$ cat src/rtl/serial_xfer_pkg.sv
// Shared types and helpers for the serial shift-transfer sequencer.
// Consumed by serial_xfer_div and serial_xfer_ctrl.
package serial_xfer_pkg;

  typedef enum logic [1:0] {
    IDLE   = 2'd0,
    SHIFT  = 2'd1,
    PARITY = 2'd2,
    DONE   = 2'd3
  } state_t;

  localparam logic DIR_MSB_FIRST = 1'b1;
  localparam logic DIR_LSB_FIRST = 1'b0;

  // Counter width able to hold 0..n-1, never narrower than one bit.
  function automatic int cnt_width(input int n);
    return (n <= 2) ? 1 : $clog2(n);
  endfunction

endpackage

$ cat src/rtl/serial_xfer_div.sv
// Bit-period divider: counts DIV cycles while enabled and flags the last
// (sample) cycle of each period. clr restarts the period at zero.
module serial_xfer_div
  import serial_xfer_pkg::*;
#(
  parameter int DIV = 2
) (
  input  logic clk,
  input  logic rst,
  input  logic clr,
  input  logic en,
  output logic strobe
);

  localparam int DW = cnt_width(DIV);
  localparam logic [DW-1:0] LAST = DW'(DIV - 1);

  logic [DW-1:0] cnt;

  assign strobe = en && (cnt == LAST);

  always_ff @(posedge clk) begin
    if (rst || clr) begin
      cnt <= '0;
    end else if (en) begin
      cnt <= (cnt == LAST) ? '0 : cnt + 1'b1;
    end
  end

endmodule

$ cat src/rtl/serial_xfer_ctrl.sv
// Full-duplex serial shift sequencer: accepts a word, shifts it out/in one bit
// per DIV cycles in the latched direction. Optional parity bit: SERIAL_XFER_PARITY_EN.
module serial_xfer_ctrl
  import serial_xfer_pkg::*;
#(
  parameter int WIDTH = 4,
  parameter int DIV   = 2
) (
  input  logic             clk,
  input  logic             rst,
  input  logic [WIDTH-1:0] tx_data,
  input  logic             tx_valid,
  output logic             tx_ready,
  input  logic             dir,
  input  logic             serial_in,
  output logic             serial_out,
  output logic             bit_strobe,
  output logic             busy,
  output logic [WIDTH-1:0] rx_data,
  output logic             rx_valid,
  output logic             parity_err
);

  localparam int BW = cnt_width(WIDTH + 1);

  state_t           state, state_nx;
  logic [WIDTH-1:0] tx_sh, rx_sh, rx_nx;
  logic [BW-1:0]    bit_cnt;
  logic             dir_q, accept, strobe, last_bit, div_en;
`ifdef SERIAL_XFER_PARITY_EN
  logic             par_q;
`endif

  assign accept     = tx_valid & tx_ready;
  assign div_en     = (state == SHIFT) || (state == PARITY);
  assign bit_strobe = strobe;
  assign last_bit   = (bit_cnt == BW'(WIDTH - 1));
  assign rx_nx      = (dir_q == DIR_MSB_FIRST) ? {rx_sh[WIDTH-2:0], serial_in}
                                               : {serial_in, rx_sh[WIDTH-1:1]};

  serial_xfer_div #(.DIV(DIV)) u_div (
    .clk    (clk),
    .rst    (rst),
    .clr    (accept),
    .en     (div_en),
    .strobe (strobe)
  );

  always_ff @(posedge clk) begin
    if (rst) state <= IDLE;
    else     state <= state_nx;
  end

  always_comb begin
    state_nx = state;
    tx_ready = 1'b0;
    busy     = 1'b1;
    rx_valid = 1'b0;
    case (state)
      IDLE: begin
        tx_ready = 1'b1;
        busy     = 1'b0;
        if (tx_valid) state_nx = SHIFT;
      end
      SHIFT: begin
`ifdef SERIAL_XFER_PARITY_EN
        if (strobe && last_bit) state_nx = PARITY;
`else
        if (strobe && last_bit) state_nx = DONE;
`endif
      end
      PARITY: if (strobe) state_nx = DONE;
      DONE: begin
        rx_valid = 1'b1;
        state_nx = IDLE;
      end
      default: state_nx = IDLE;
    endcase
  end

  always_ff @(posedge clk) begin
    if (rst) begin
      serial_out <= 1'b0;
      rx_data    <= '0;
      rx_sh      <= '0;
      tx_sh      <= '0;
      dir_q      <= DIR_LSB_FIRST;
      bit_cnt    <= '0;
`ifdef SERIAL_XFER_PARITY_EN
      par_q      <= 1'b0;
      parity_err <= 1'b0;
`endif
    end else if (accept) begin
      tx_sh      <= tx_data;
      dir_q      <= dir;
      bit_cnt    <= '0;
      serial_out <= (dir == DIR_MSB_FIRST) ? tx_data[WIDTH-1] : tx_data[0];
`ifdef SERIAL_XFER_PARITY_EN
      par_q      <= ^tx_data;
`endif
    end else if (state == SHIFT && strobe) begin
      rx_sh   <= rx_nx;
      bit_cnt <= bit_cnt + 1'b1;
      tx_sh   <= (dir_q == DIR_MSB_FIRST) ? (tx_sh << 1) : (tx_sh >> 1);
      if (last_bit) begin
`ifdef SERIAL_XFER_PARITY_EN
        serial_out <= par_q;
`else
        serial_out <= 1'b0;
        rx_data    <= rx_nx;
`endif
      end else begin
        // next bit is the neighbour of the one currently on the pin
        serial_out <= (dir_q == DIR_MSB_FIRST) ? tx_sh[WIDTH-2] : tx_sh[1];
      end
    end
`ifdef SERIAL_XFER_PARITY_EN
    else if (state == PARITY && strobe) begin
      serial_out <= 1'b0;
      rx_data    <= rx_sh;
      parity_err <= serial_in ^ (^rx_sh);
    end
`endif
  end

`ifndef SERIAL_XFER_PARITY_EN
  assign parity_err = 1'b0;
`endif

endmodule

$ cat config.mk
export PLATFORM = ihp-sg13g2
export DESIGN_NAME = serial_xfer_ctrl
export DESIGN_NICKNAME = d
export VERILOG_FILES = /design/src/rtl/serial_xfer_pkg.sv /design/src/rtl/serial_xfer_div.sv /design/src/rtl/serial_xfer_ctrl.sv
export SDC_FILE = /design/constraint.sdc
export NUM_CORES = 1
export LEC_CHECK = 0
export BUFFER_PORTS_ARGS = -buffer_cell sg13g2_buf_4
export CAP_MARGIN = 20
export CORE_AREA = 18 18 81 84
export DETAILED_ROUTE_END_ITERATION = 10
export DIE_AREA = 0 0 99 102
export PLACE_DENSITY = 0.75
export SLEW_MARGIN = 20
export SYNTH_ARGS = -nofsm -noshare
export SYNTH_HDL_FRONTEND = slang
export SYNTH_SLANG_ARGS = --single-unit
$ cat constraint.sdc
create_clock -name clk -period 1.89 [get_ports clk]
set_clock_uncertainty 0.05 [all_clocks]
set_input_delay 0.378 -clock clk [delete_from_list [all_inputs] [get_ports clk]]
set_output_delay 0.378 -clock clk [all_outputs]
set_load 0.05 [all_outputs]
==> results.txt, run 1 <==
The flow ran to the end, and the final reports show no timing, DRC or antenna violations. The clock drives 20 sinks. The die area is between 0.01 and 0.015 mm^2. The synthesized design contains 20 register bits. IR analysis of the VDD net gives a maximum drop of 2.89 mV.

The startpoint of the most critical hold path is rx_data[2]$_SDFFE_PP0P_. The number of hold buffers added after CTS was 0. The depth of the CTS H-tree came out at 2. For this run, the detailed router's first-pass iteration total came to 5. The total global-route track usage is 0.0542. The count of buffers added on input and output ports is 17. The worst hold path belongs to the class reg -> reg. For this run, the leading register cell type out of synthesis is dfrbpq_1.

Measured against its own limit, the worst slew margin works out to 0.927. The x dimension of the die is 99 um. For this design the ratio of total power to cell area is 346 mW/mm^2.

The sequential cell area fraction in the yosys report is 0.482. In this run the clock root is driven by a buf_2. For this run, design rule violations remaining after detail routing come to 0. The count of final hold-check violations came out at 0. The number of antenna violations at the first check in global routing came out at 0. By count the netlist is led by nor2_1 (22), dfrbpq_1 (20), nor3_1 (11). The post-cts repair resize count came out at 0. The final global-route overflow total is 0.

For this run, the number of Yosys warnings is 1. The critical path is of the reg -> out type. The arrival time at the worst endpoint came out at 910 ps. The setup slack of the critical path after layout is between 500 and 600 ps. The wire length of the first global-routing pass is 5970 um. The layout-stage area growth over the synthesis result came out at 17.2%.

The clock tree from TritonCTS is built. After synthesis, the cell types taking the most area are dfrbpq_1 (48%), mux2_1 (8.9%), nor2_1 (7.9%). The pin count of the biggest net entering global routing came out at 9.

The count of routing violations after the opening detailed-route iteration is 43. The highest achievable clock rate is 0.748 GHz. Routability-driven placement finished with a final weighted congestion of 0.479. At the pin with the least slew margin, the transition time is 183 ps. STA classifies the critical path endpoint as an output pin.

The slowest stage of the critical path belongs to the cell dfrbpq_1. After synthesis the cells add up to 0.00203 mm^2. The number of buffers inserted to repair setup after CTS came out at 0. The number of antenna diodes came out at 0. In this run the worst path has a maximum fanout of 6. Counting every instance in the synthesized netlist gives 124. The max-slew violation total from the final report came out at 0.

Counting distinct cell types in the post-synthesis netlist gives 26. The number of vias per cell after detailed routing came out at 5.71. The standard-cell row count came out at 17. Setup repair after global routing left no endpoint under its margin. Of the post-synthesis cell area, the dominant cell type holds 0.482. The startpoint identified for the worst register-to-register timing path is state[0]$_SDFFE_PP0P_. The insertion delay to the later sink of the worst-skew pair came out at roughly 200 ps. The vertical die dimension is between 100 and 150 um. The most common cell in the synthesized netlist is nor2_1. The final critical-path required period is 1340 ps. The antenna violation net count after detailed routing came out at 0. The total wire length after detailed routing came out at 3470 um. Of all cell types, the one taking the most synthesized area is dfrbpq_1. The number of primary I/O pins came out at 19. The total negative slack is 0 ps.

The maximum cell stage delay along the critical path came out at 250 ps. For this configuration, the core starts out at a cell density of 0.507. The clock buffer count from CTS is 5. The post-CTS clock slew at the launch and capture registers of the worst setup and hold paths came out at 60 ps. In the final layout, the share of cells above drive strength 1 is 0.142.

The post-placement worst setup slack is 648 ps. Each instance of the synthesized netlist takes up on average roughly 16 um^2. The well tap count is 0.

Across the run, the number of max-cap violations was 0. The total vias in the final route came out at around 900. The clock tree buffer depth came out at 2. Setup violations remaining at the end of the flow were counted as 0.

The final routed wire length divided by cell count is 21.4 um. The fraction of the cycle the final worst path needs came out at 0.707. The launching element type of the critical path is a register. The number of global-route vias before repair came out at 960. The net count of the finished layout is 173. STA puts the critical path data required time at about 1500 ps. Across all register-to-register paths, the minimum setup slack is roughly 600 ps. The number of max-fanout violations in the final report is 0. The critical path starts at state[1]$_SDFFE_PP0P_.

The HPWL reported at the end of detailed placement came out at 2790 um. The total core area came out at 0.00401 mm^2. The analysis attributes to cell leakage a power of 0.112 uW. The critical path goes through buf_1, nand2b_1, a21oi_1, buf_4.
[stage by stage]
step / total power [uW] / instances / hold slack (ps) / instance area, um^2 / util
2_1_floorplan: 668 / 143 / 233 / 2170 / -
3_3_place_gp: 688 / 157 / 245 / 2340 / 0.583
3_5_place_dp: 692 / 157 / 261 / 2340 / 0.583
4_1_cts: 823 / 162 / 278 / 2380 / 0.594
5_1_grt: 851 / 162 / 271 / 2380 / 0.594
6_report: 824 / 162 / 277 / 2380 / 0.594
[layout by cell type (no fill, tap or decap), drive strengths merged, types with 3 or more instances in the layout]
cell | Yosys | routed
a21oi | 5 | 5
a221oi | 3 | 3
buf | 10 | 29
dfrbpq | 20 | 20
inv | 4 | 4
mux2 | 10 | 10
nand2 | 10 | 10
nand2b | 4 | 4
nand3b | 4 | 4
nor2 | 23 | 23
nor2b | 6 | 6
nor3 | 11 | 11
o21ai | 3 | 3
tiehi | 1 | 20
[layout make-up]
type,instances,area [um^2]
Fill cell,221,1630
Clock buffer,5,45.4
Timing Repair Buffer,24,298
Sequential cell,20,980
Inverter,4,21.8
Tie cell,21,152
Multi-Input combinational cell,88,885
[critical path, delay by kind of cell, from the launching register on]
kind            cells  cell delay, ps
buf+inv             2             290
compound gates      1              90
flops               1             250
simple gates        1             100
[final timing paths]
| path | endpoint | cells after the start |
|---|---|---|
| worst max register to register | rx_sh[0]$_SDFFE_PP0P_ | 6 |
| worst min register to register | rx_data[2]$_SDFFE_PP0P_ | 2 |
| worst min-delay path | rx_data[2]$_SDFFE_PP0P_ | 2 |
| worst max-delay path | bit_strobe | 4 |
[registers in the layout (all words and copies together) (netlist names)]
name,flops
bit_cnt,3
dir_q,1
rx_data,4
rx_sh,4
serial_out,1
state,2
tx_sh,4
u_div.cnt,1
[report_power, final]
group	internal, uW	switching (uW)
Clock	52.7	87.5
Sequential	587	8.81
Combinational	39.8	47.8
Total	680	144
[routing by layer]
layer | vias to the layer above | track usage | routed length (um)
Metal1 | 480 | - | -
Metal2 | 419 | 0.150 | 2070
Metal3 | 24 | 0.0743 | 1300
Metal4 | 2 | 0 | 94
Metal5 | - | 0 | 1
[cells by family (layout without fill, tap and decap cells)]
logic type,Yosys count,after routing,share of synthesized area
compound gates,12,12,0.0625
xor+xnor,3,3,0.0214
buf+inv,14,33,0.0750
flops,20,20,0.482
mux,10,10,0.0893
other cells,2,21,0.00714
simple gates,63,63,0.263
Power figures use the tool's default switching activity.
==> run 2, diff against run 1 <==
--- a/config.mk
+++ b/config.mk
@@ -7,10 +7,9 @@
 export LEC_CHECK = 0
 export BUFFER_PORTS_ARGS = -buffer_cell sg13g2_buf_4
 export CAP_MARGIN = 20
-export CORE_AREA = 18 18 81 84
+export CORE_UTILIZATION = 50
 export DETAILED_ROUTE_END_ITERATION = 10
-export DIE_AREA = 0 0 99 102
-export PLACE_DENSITY = 0.75
+export PLACE_DENSITY = 0.76
 export SLEW_MARGIN = 20
 export SYNTH_ARGS = -nofsm -noshare
 export SYNTH_HDL_FRONTEND = slang
==> constraint.sdc (replaced) <==
create_clock -name clk -period 1.2 [get_ports clk]
set_clock_uncertainty 0.05 [all_clocks]
set_input_delay 0.24 -clock clk [delete_from_list [all_inputs] [get_ports clk]]
set_output_delay 0.24 -clock clk [all_outputs]
set_load 0.05 [all_outputs]
==> results.txt, run 2 (synthesis results as in run 1) <==
The vertical die dimension is 98.8 um (was 102 um). The total vias in the final route came to 870 (was 925). The count of hold-fix buffers inserted at cts came out at 0 (unchanged). The critical path start-end classification was reg -> out (unchanged). The fraction of final layout cells sized beyond drive strength 1 is 0.162 (was 0.142).

The maximum cell stage delay along the critical path came to 190 ps (was 250 ps). The number of global-route vias before repair came out at 886 (was 960). The final number of setup-violating endpoints came to 0 (unchanged). The final routed wire length divided by cell count is 19.4 um (was 21.4 um).

The number of primary I/O pins is 19 (unchanged). The clock tree from TritonCTS was built (unchanged). The share of total power in sequential cells is 0.721 (was 0.723). The number of buffers and inverters on the critical path came out at 2 (unchanged). The power density over the cells was 535 mW/mm^2 (was 346 mW/mm^2).

The standard-cell row count came out at 16 (was 17). The layout-stage area growth over the synthesis result came to 19.4% (was 17.2%). The post-detailed-route DRC marker count came out at 0 (unchanged). The fraction of the cycle the final worst path needs came out at 0.934. The post-placement worst setup slack is 135 ps (was 648 ps). The number of antenna violations at the first check in global routing is 0 (unchanged). The fraction of power spent switching nets was 0.172 (was 0.175). Status: finished, final reports clean (unchanged). Commonest non-fill, non-tap cells in the layout: nor2_1 (22), tiehi (20), dfrbpq_1 (19) (was nor2_1 (22), dfrbpq_1 (20), tiehi (20)). The switching power of the nets came out at 224 uW (was 144 uW). The HPWL reported at the end of detailed placement was 2590 um (was 2790 um). The insertion delay to the later sink of the worst-skew pair was 190 ps (was 200 ps).

The sort of element at the end of the critical path is an output pin (unchanged). The cell type of the slowest stage on the worst timing path was dfrbpq_1 (unchanged). The combinational power share came out at 0.110 (was 0.106). The depth of the CTS H-tree is 2 (unchanged). The number of clock sinks came to 20 (unchanged). The total wire length after detailed routing came to 3240 um (was 3470 um).

The leakage power of the design is 0.100 uW (was 0.112 uW). The weighted congestion at the end of routability-driven global placement came out at 0.476 (was 0.479). The post-CTS clock slew at the launch and capture registers of the worst setup and hold paths is 60 ps (about the same). The path category of the worst min-delay check is in -> reg (was reg -> reg). The count of final hold-check violations is 0 (unchanged). The starting density of the core was 0.530 (was 0.507).

The number of vias per cell after detailed routing is 5.21 (was 5.71). The x dimension of the die came out at 98.8 um (was 99 um). The internal power contribution is 1070 uW (was 680 uW). The setup slack of the critical path after layout is 79.4 ps (was 553 ps).

The pin count of the biggest net entering global routing is 9 (unchanged). The quantity of I/O buffers inserted on ports is 17 (unchanged). The total core area came out at 0.00383 mm^2 (was 0.00401 mm^2). The total negative slack came to 0 ps (unchanged). The maximum fanout along the worst path came out at 8 (was 6). The die area came out at 0.00975 mm^2 (was 0.0101 mm^2). The slew of the pin with the lowest slew margin came out at 228 ps (was 183 ps). RSZ-0062 raised after global routing: false (unchanged). The arrival time at the worst endpoint came out at 830 ps (was 910 ps).

The highest achievable clock rate is around 0.89 GHz. The total global-route track usage is 0.0514 (was 0.0542). The number of maximum-capacitance violations is 0 (unchanged). The number of placed cells counting well taps is 162 (was 157). The relative slew slack came out at 0.909 (was 0.927). The portion of total power attributed to the clock network is 0.169 (was 0.170). The wire length of the first global-routing pass was 5280 um (was 5970 um). The smallest clock period supported by the final layout is computed as 1120 ps. The well tap count is 0 (unchanged). The count of routing violations after the opening detailed-route iteration is 51 (was 43). The number of buffers inserted to repair setup after CTS came out at 0 (unchanged). The final cell count without fillers is 167 (was 162). The number of max-fanout violations in the final report is 0 (unchanged). The clock tree buffer depth is 2 (unchanged). The final-stage net count came out at 178 (was 173).

The overall power is 1300 uW (was 824 uW). The layout filler cell count came to 203 (was 221). The leading cell type in the layout, fill and taps excluded is nor2_1 (unchanged).

The family of cells with the greatest summed delay on the critical path is buffers and inverters (unchanged). Top Registers: rx_data (4), rx_sh (4), tx_sh (4) (unchanged). The number of antenna diodes is 0 (unchanged). The launching element type of the critical path is a register (unchanged). Cell chain of the critical path: buf_2, nand2b_1, a21oi_1, buf_4 (was buf_1, nand2b_1, a21oi_1, buf_4). The maximum vdd drop came out at 3.72 mV (was 2.89 mV).

The antenna violation net count after detailed routing was 0 (unchanged). The final global-route overflow total came out at 0 (unchanged). The worst endpoint required time came out at 910 ps (was 1460 ps). The first-pass iteration count of the detailed router came to 4 (was 5). The clock buffer count from CTS is 5 (unchanged). The max-slew violation total from the final report came out at 0 (unchanged). The clock root buffer master is buf_2 (unchanged).
-- run 2: cell types whose count changed in the layout (fill, tap and decap cells not counted), sizes merged --
cell	previous run	this run
buf	29	34
-- run 2: metal layers --
layer	part of all wire	GRT usage	vias up	wire length (um)
Metal3	0.44	0.0793	11	1420
Metal1	-	-	490	-
Metal4	0.020	0	0	65
Metal5	0	0	-	0
Metal2	0.54	0.133	369	1750
-- run 2: layout make-up --
cell class	instances	area, um^2	area share
tie	21	152	0.0628
sequential	20	982	0.405
clock buffer	5	45.4	0.0187
multi-input combinational	88	885	0.365
timing repair buffer	29	339	0.140
inverter	4	21.8	0.00898
-- run 2: through the flow --
step	area, um^2	util	hold WS [ps]
after detailed placement	2380	0.620	251
after global routing	2430	0.633	131
after CTS	2420	0.632	143
after global placement	2380	0.620	241
after floorplan	2170	-	233
final	2430	0.633	149
-- run 2: final timing paths --
check                                             start                 endpoint  slack [ps]  cells past startpoint
worst max-delay path              state[0]$_SDFFE_PP0P_               bit_strobe          80                      4
worst min-delay path                                rst  bit_cnt[0]$_SDFFE_PP0P_         150                      2
worst max register to register    state[1]$_SDFFE_PP0P_    tx_sh[2]$_SDFFE_PP0P_         100                      5
worst min register to register  serial_out$_SDFFE_PP0P_  serial_out$_SDFFE_PP0P_         260                      2
-- run 2: repair_timing --
item                                    4_1_cts  5_1_grt
endpoints found under the setup margin        0        4
gates resized for setup                       0        3
endpoints found under the hold margin         0        0
-- run 2: worst register-to-register path, stage by stage (launching register included) --
cell and delay, ps:
dfrbpq_2 220, nand3b_1 240, buf_2 160, mux2_1 140, nand2_1 70, a21oi_1 100
-- run 2: power groups by stage --
stage	Combinational [uW]	Clock [uW]	Sequential, uW
finish	143	219	936
global route	156	249	936
CTS	142	221	936
detailed placement	141	0	951
global placement	137	0	950
floorplan	99.6	0	952
==> run 3, diff against run 2 <==
--- a/config.mk
+++ b/config.mk
@@ -10,6 +10,7 @@
 export CORE_UTILIZATION = 50
 export DETAILED_ROUTE_END_ITERATION = 10
 export PLACE_DENSITY = 0.76
+export REMOVE_ABC_BUFFERS = 1
 export SLEW_MARGIN = 20
 export SYNTH_ARGS = -nofsm -noshare
 export SYNTH_HDL_FRONTEND = slang
==> results.txt, run 3 (synthesis results as in run 1) <==
Status: finished, final reports clean (unchanged). The total vias in the final route came to 851 (was 870). The launching element type of the critical path is a register (unchanged). The count of final hold-check violations is 0 (unchanged). The HPWL reported at the end of detailed placement is 2550 um (was 2590 um).

The total global-route track usage is 0.0512 (was 0.0514). The number of max-fanout violations in the final report is 0 (unchanged). The final number of setup-violating endpoints came out at 0 (unchanged). The x dimension of the die is 98.8 um (unchanged).

The clock root buffer master is buf_2 (unchanged). The multi-input logic area came out at 885 um^2 (unchanged). The leakage power of the design came out at 0.0976 uW (was 0.100 uW).

The final critical-path required period came out at 1130 ps (was 1120 ps). The number of antenna diodes came out at 0 (unchanged). The vertical die dimension came out at 98.8 um (unchanged).

The number of vias per cell after detailed routing came out at 5.04 (was 5.21). The number of clock sinks was 20 (unchanged). The path category of the worst min-delay check is in -> reg (unchanged). The depth of the CTS H-tree is 2 (unchanged). The relative slew slack came to 0.931 (was 0.909). The layout-stage area growth over the synthesis result was 19.7% (was 19.4%). The wire length of the first global-routing pass came out at 5400 um (was 5280 um). The number of global-route vias before repair is 946 (was 886). The count of routing violations after the opening detailed-route iteration came out at 42 (was 51). The total wire length after detailed routing is 3200 um (was 3240 um). The sort of element at the end of the critical path is an output pin (unchanged). The standard-cell row count is 16 (unchanged). The clock tree from TritonCTS is built (unchanged).

The well tap count is 0 (unchanged). The fraction of the cycle the final worst path needs is 0.945 (was 0.934). The max-slew violation total from the final report came out at 0 (unchanged). The worst endpoint required time is 910 ps (about the same).

The fraction of final layout cells sized beyond drive strength 1 was 0.136 (was 0.162). The antenna violation net count after detailed routing came out at 0 (unchanged). The clock tree buffer depth is 2 (unchanged). The insertion delay to the later sink of the worst-skew pair came out at 190 ps (about the same).

The final-stage net count is 180 (was 178). The total core area is 0.00383 mm^2 (unchanged). The sequential cell area came to 980 um^2 (was 982 um^2). The clock buffer count from CTS came to 5 (unchanged). The leading cell type in the layout, fill and taps excluded is nor2_1 (unchanged). The die area came out at 0.00975 mm^2 (unchanged). The number of maximum-capacitance violations was 0 (unchanged). Top Registers: rx_data (4), rx_sh (4), tx_sh (4) (unchanged). The maximum vdd drop is 2.62 mV (was 3.72 mV). The first-pass iteration count of the detailed router is 4 (unchanged). The critical path start-end classification is reg -> out (unchanged).

The highest achievable clock rate is 0.882 GHz (was 0.892 GHz). The maximum fanout along the worst path came to 6 (was 8). The layout filler cell count came out at 209 (was 203). The number of antenna violations at the first check in global routing came out at 0 (unchanged). The starting density of the core came to 0.530 (unchanged).

The final global-route overflow total is 0 (unchanged). The post-CTS clock slew at the launch and capture registers of the worst setup and hold paths is 60 ps (about the same). Commonest non-fill, non-tap cells in the layout: nor2_1 (22), dfrbpq_1 (20), tiehi (20) (was nor2_1 (22), tiehi (20), dfrbpq_1 (19)). The number of primary I/O pins came out at 19 (unchanged). The power density over the cells came out at 533 mW/mm^2 (was 535 mW/mm^2). The pin count of the biggest net entering global routing came out at 9 (unchanged). The quantity of I/O buffers inserted on ports was 17 (unchanged).

The share of the core filled with cells in the final layout is 0.635 (was 0.633). The post-detailed-route DRC marker count is 0 (unchanged). The slew of the pin with the lowest slew margin came out at 174 ps (was 228 ps). The weighted congestion at the end of routability-driven global placement is 0.470 (was 0.476).

The arrival time at the worst endpoint was 840 ps (was 830 ps). The total negative slack came out at 0 ps (unchanged). The final routed wire length divided by cell count is 18.9 um (was 19.4 um).
## run 3: changes by cell type in the layout (fill, tap and decap cells not counted), sizes merged
cell	change
buf	+2
## run 3: power by group
| part | internal (uW) | switching [uW] |
|---|---|---|
| Combinational | 65.9 | 76.9 |
| Clock | 82.9 | 135 |
| Sequential | 925 | 11.2 |
## run 3: routing by layer
layer	vias to the layer above	routed length, um	track usage	part of all wire
Metal1	496	-	-	-
Metal2	351	1800	0.131	0.56
Metal3	4	1390	0.0801	0.44
Metal4	0	4	0	0.0013
Metal5	-	0	0	0
## run 3: layout make-up
cell class | count | share of cell area
repair buffers | 31 | 0.143
multi-input cells | 88 | 0.364
clock buffers | 5 | 0.0186
flip-flops and latches | 20 | 0.403
tie cells | 21 | 0.0626
inverters | 4 | 0.00895
## run 3: final timing paths
check                                        startpoint  slack, ps                 endpoint  cells after the start
worst min register to register  serial_out$_SDFFE_PP0P_        270  serial_out$_SDFFE_PP0P_                      2
worst min-delay path                                rst        140    tx_sh[2]$_SDFFE_PP0P_                      2
worst max register to register    state[1]$_SDFFE_PP0P_        180    rx_sh[1]$_SDFFE_PP0P_                      5
worst max-delay path              state[0]$_SDFFE_PP0P_         70               bit_strobe                      4
## run 3: per-stage QoR
stage | std cells | total power, uW | cell area, um^2 | hold slack [ps] | worst slack (ps)
2_1_floorplan | 133 | 1040 | 2040 | 232 | -14.9
3_3_place_gp | 161 | 1090 | 2370 | 238 | 214
3_5_place_dp | 161 | 1090 | 2370 | 249 | 182
4_1_cts | 166 | 1300 | 2410 | 130 | 47.8
5_1_grt | 169 | 1350 | 2430 | 123 | -19.4
6_report | 169 | 1300 | 2430 | 138 | 66.6
## run 3: what timing repair did
action,4_1_cts,5_1_grt
endpoints found under the hold margin,0,0
gates resized for setup,0,0
setup endpoints to repair,0,3
setup buffers,0,3
hold buffers,0,0
## run 3: critical path: stages, from the launching register on
cell	delay, ps
dfrbpq_1	190
buf_1	120
nand2b_1	120
a21oi_1	90
buf_4	140
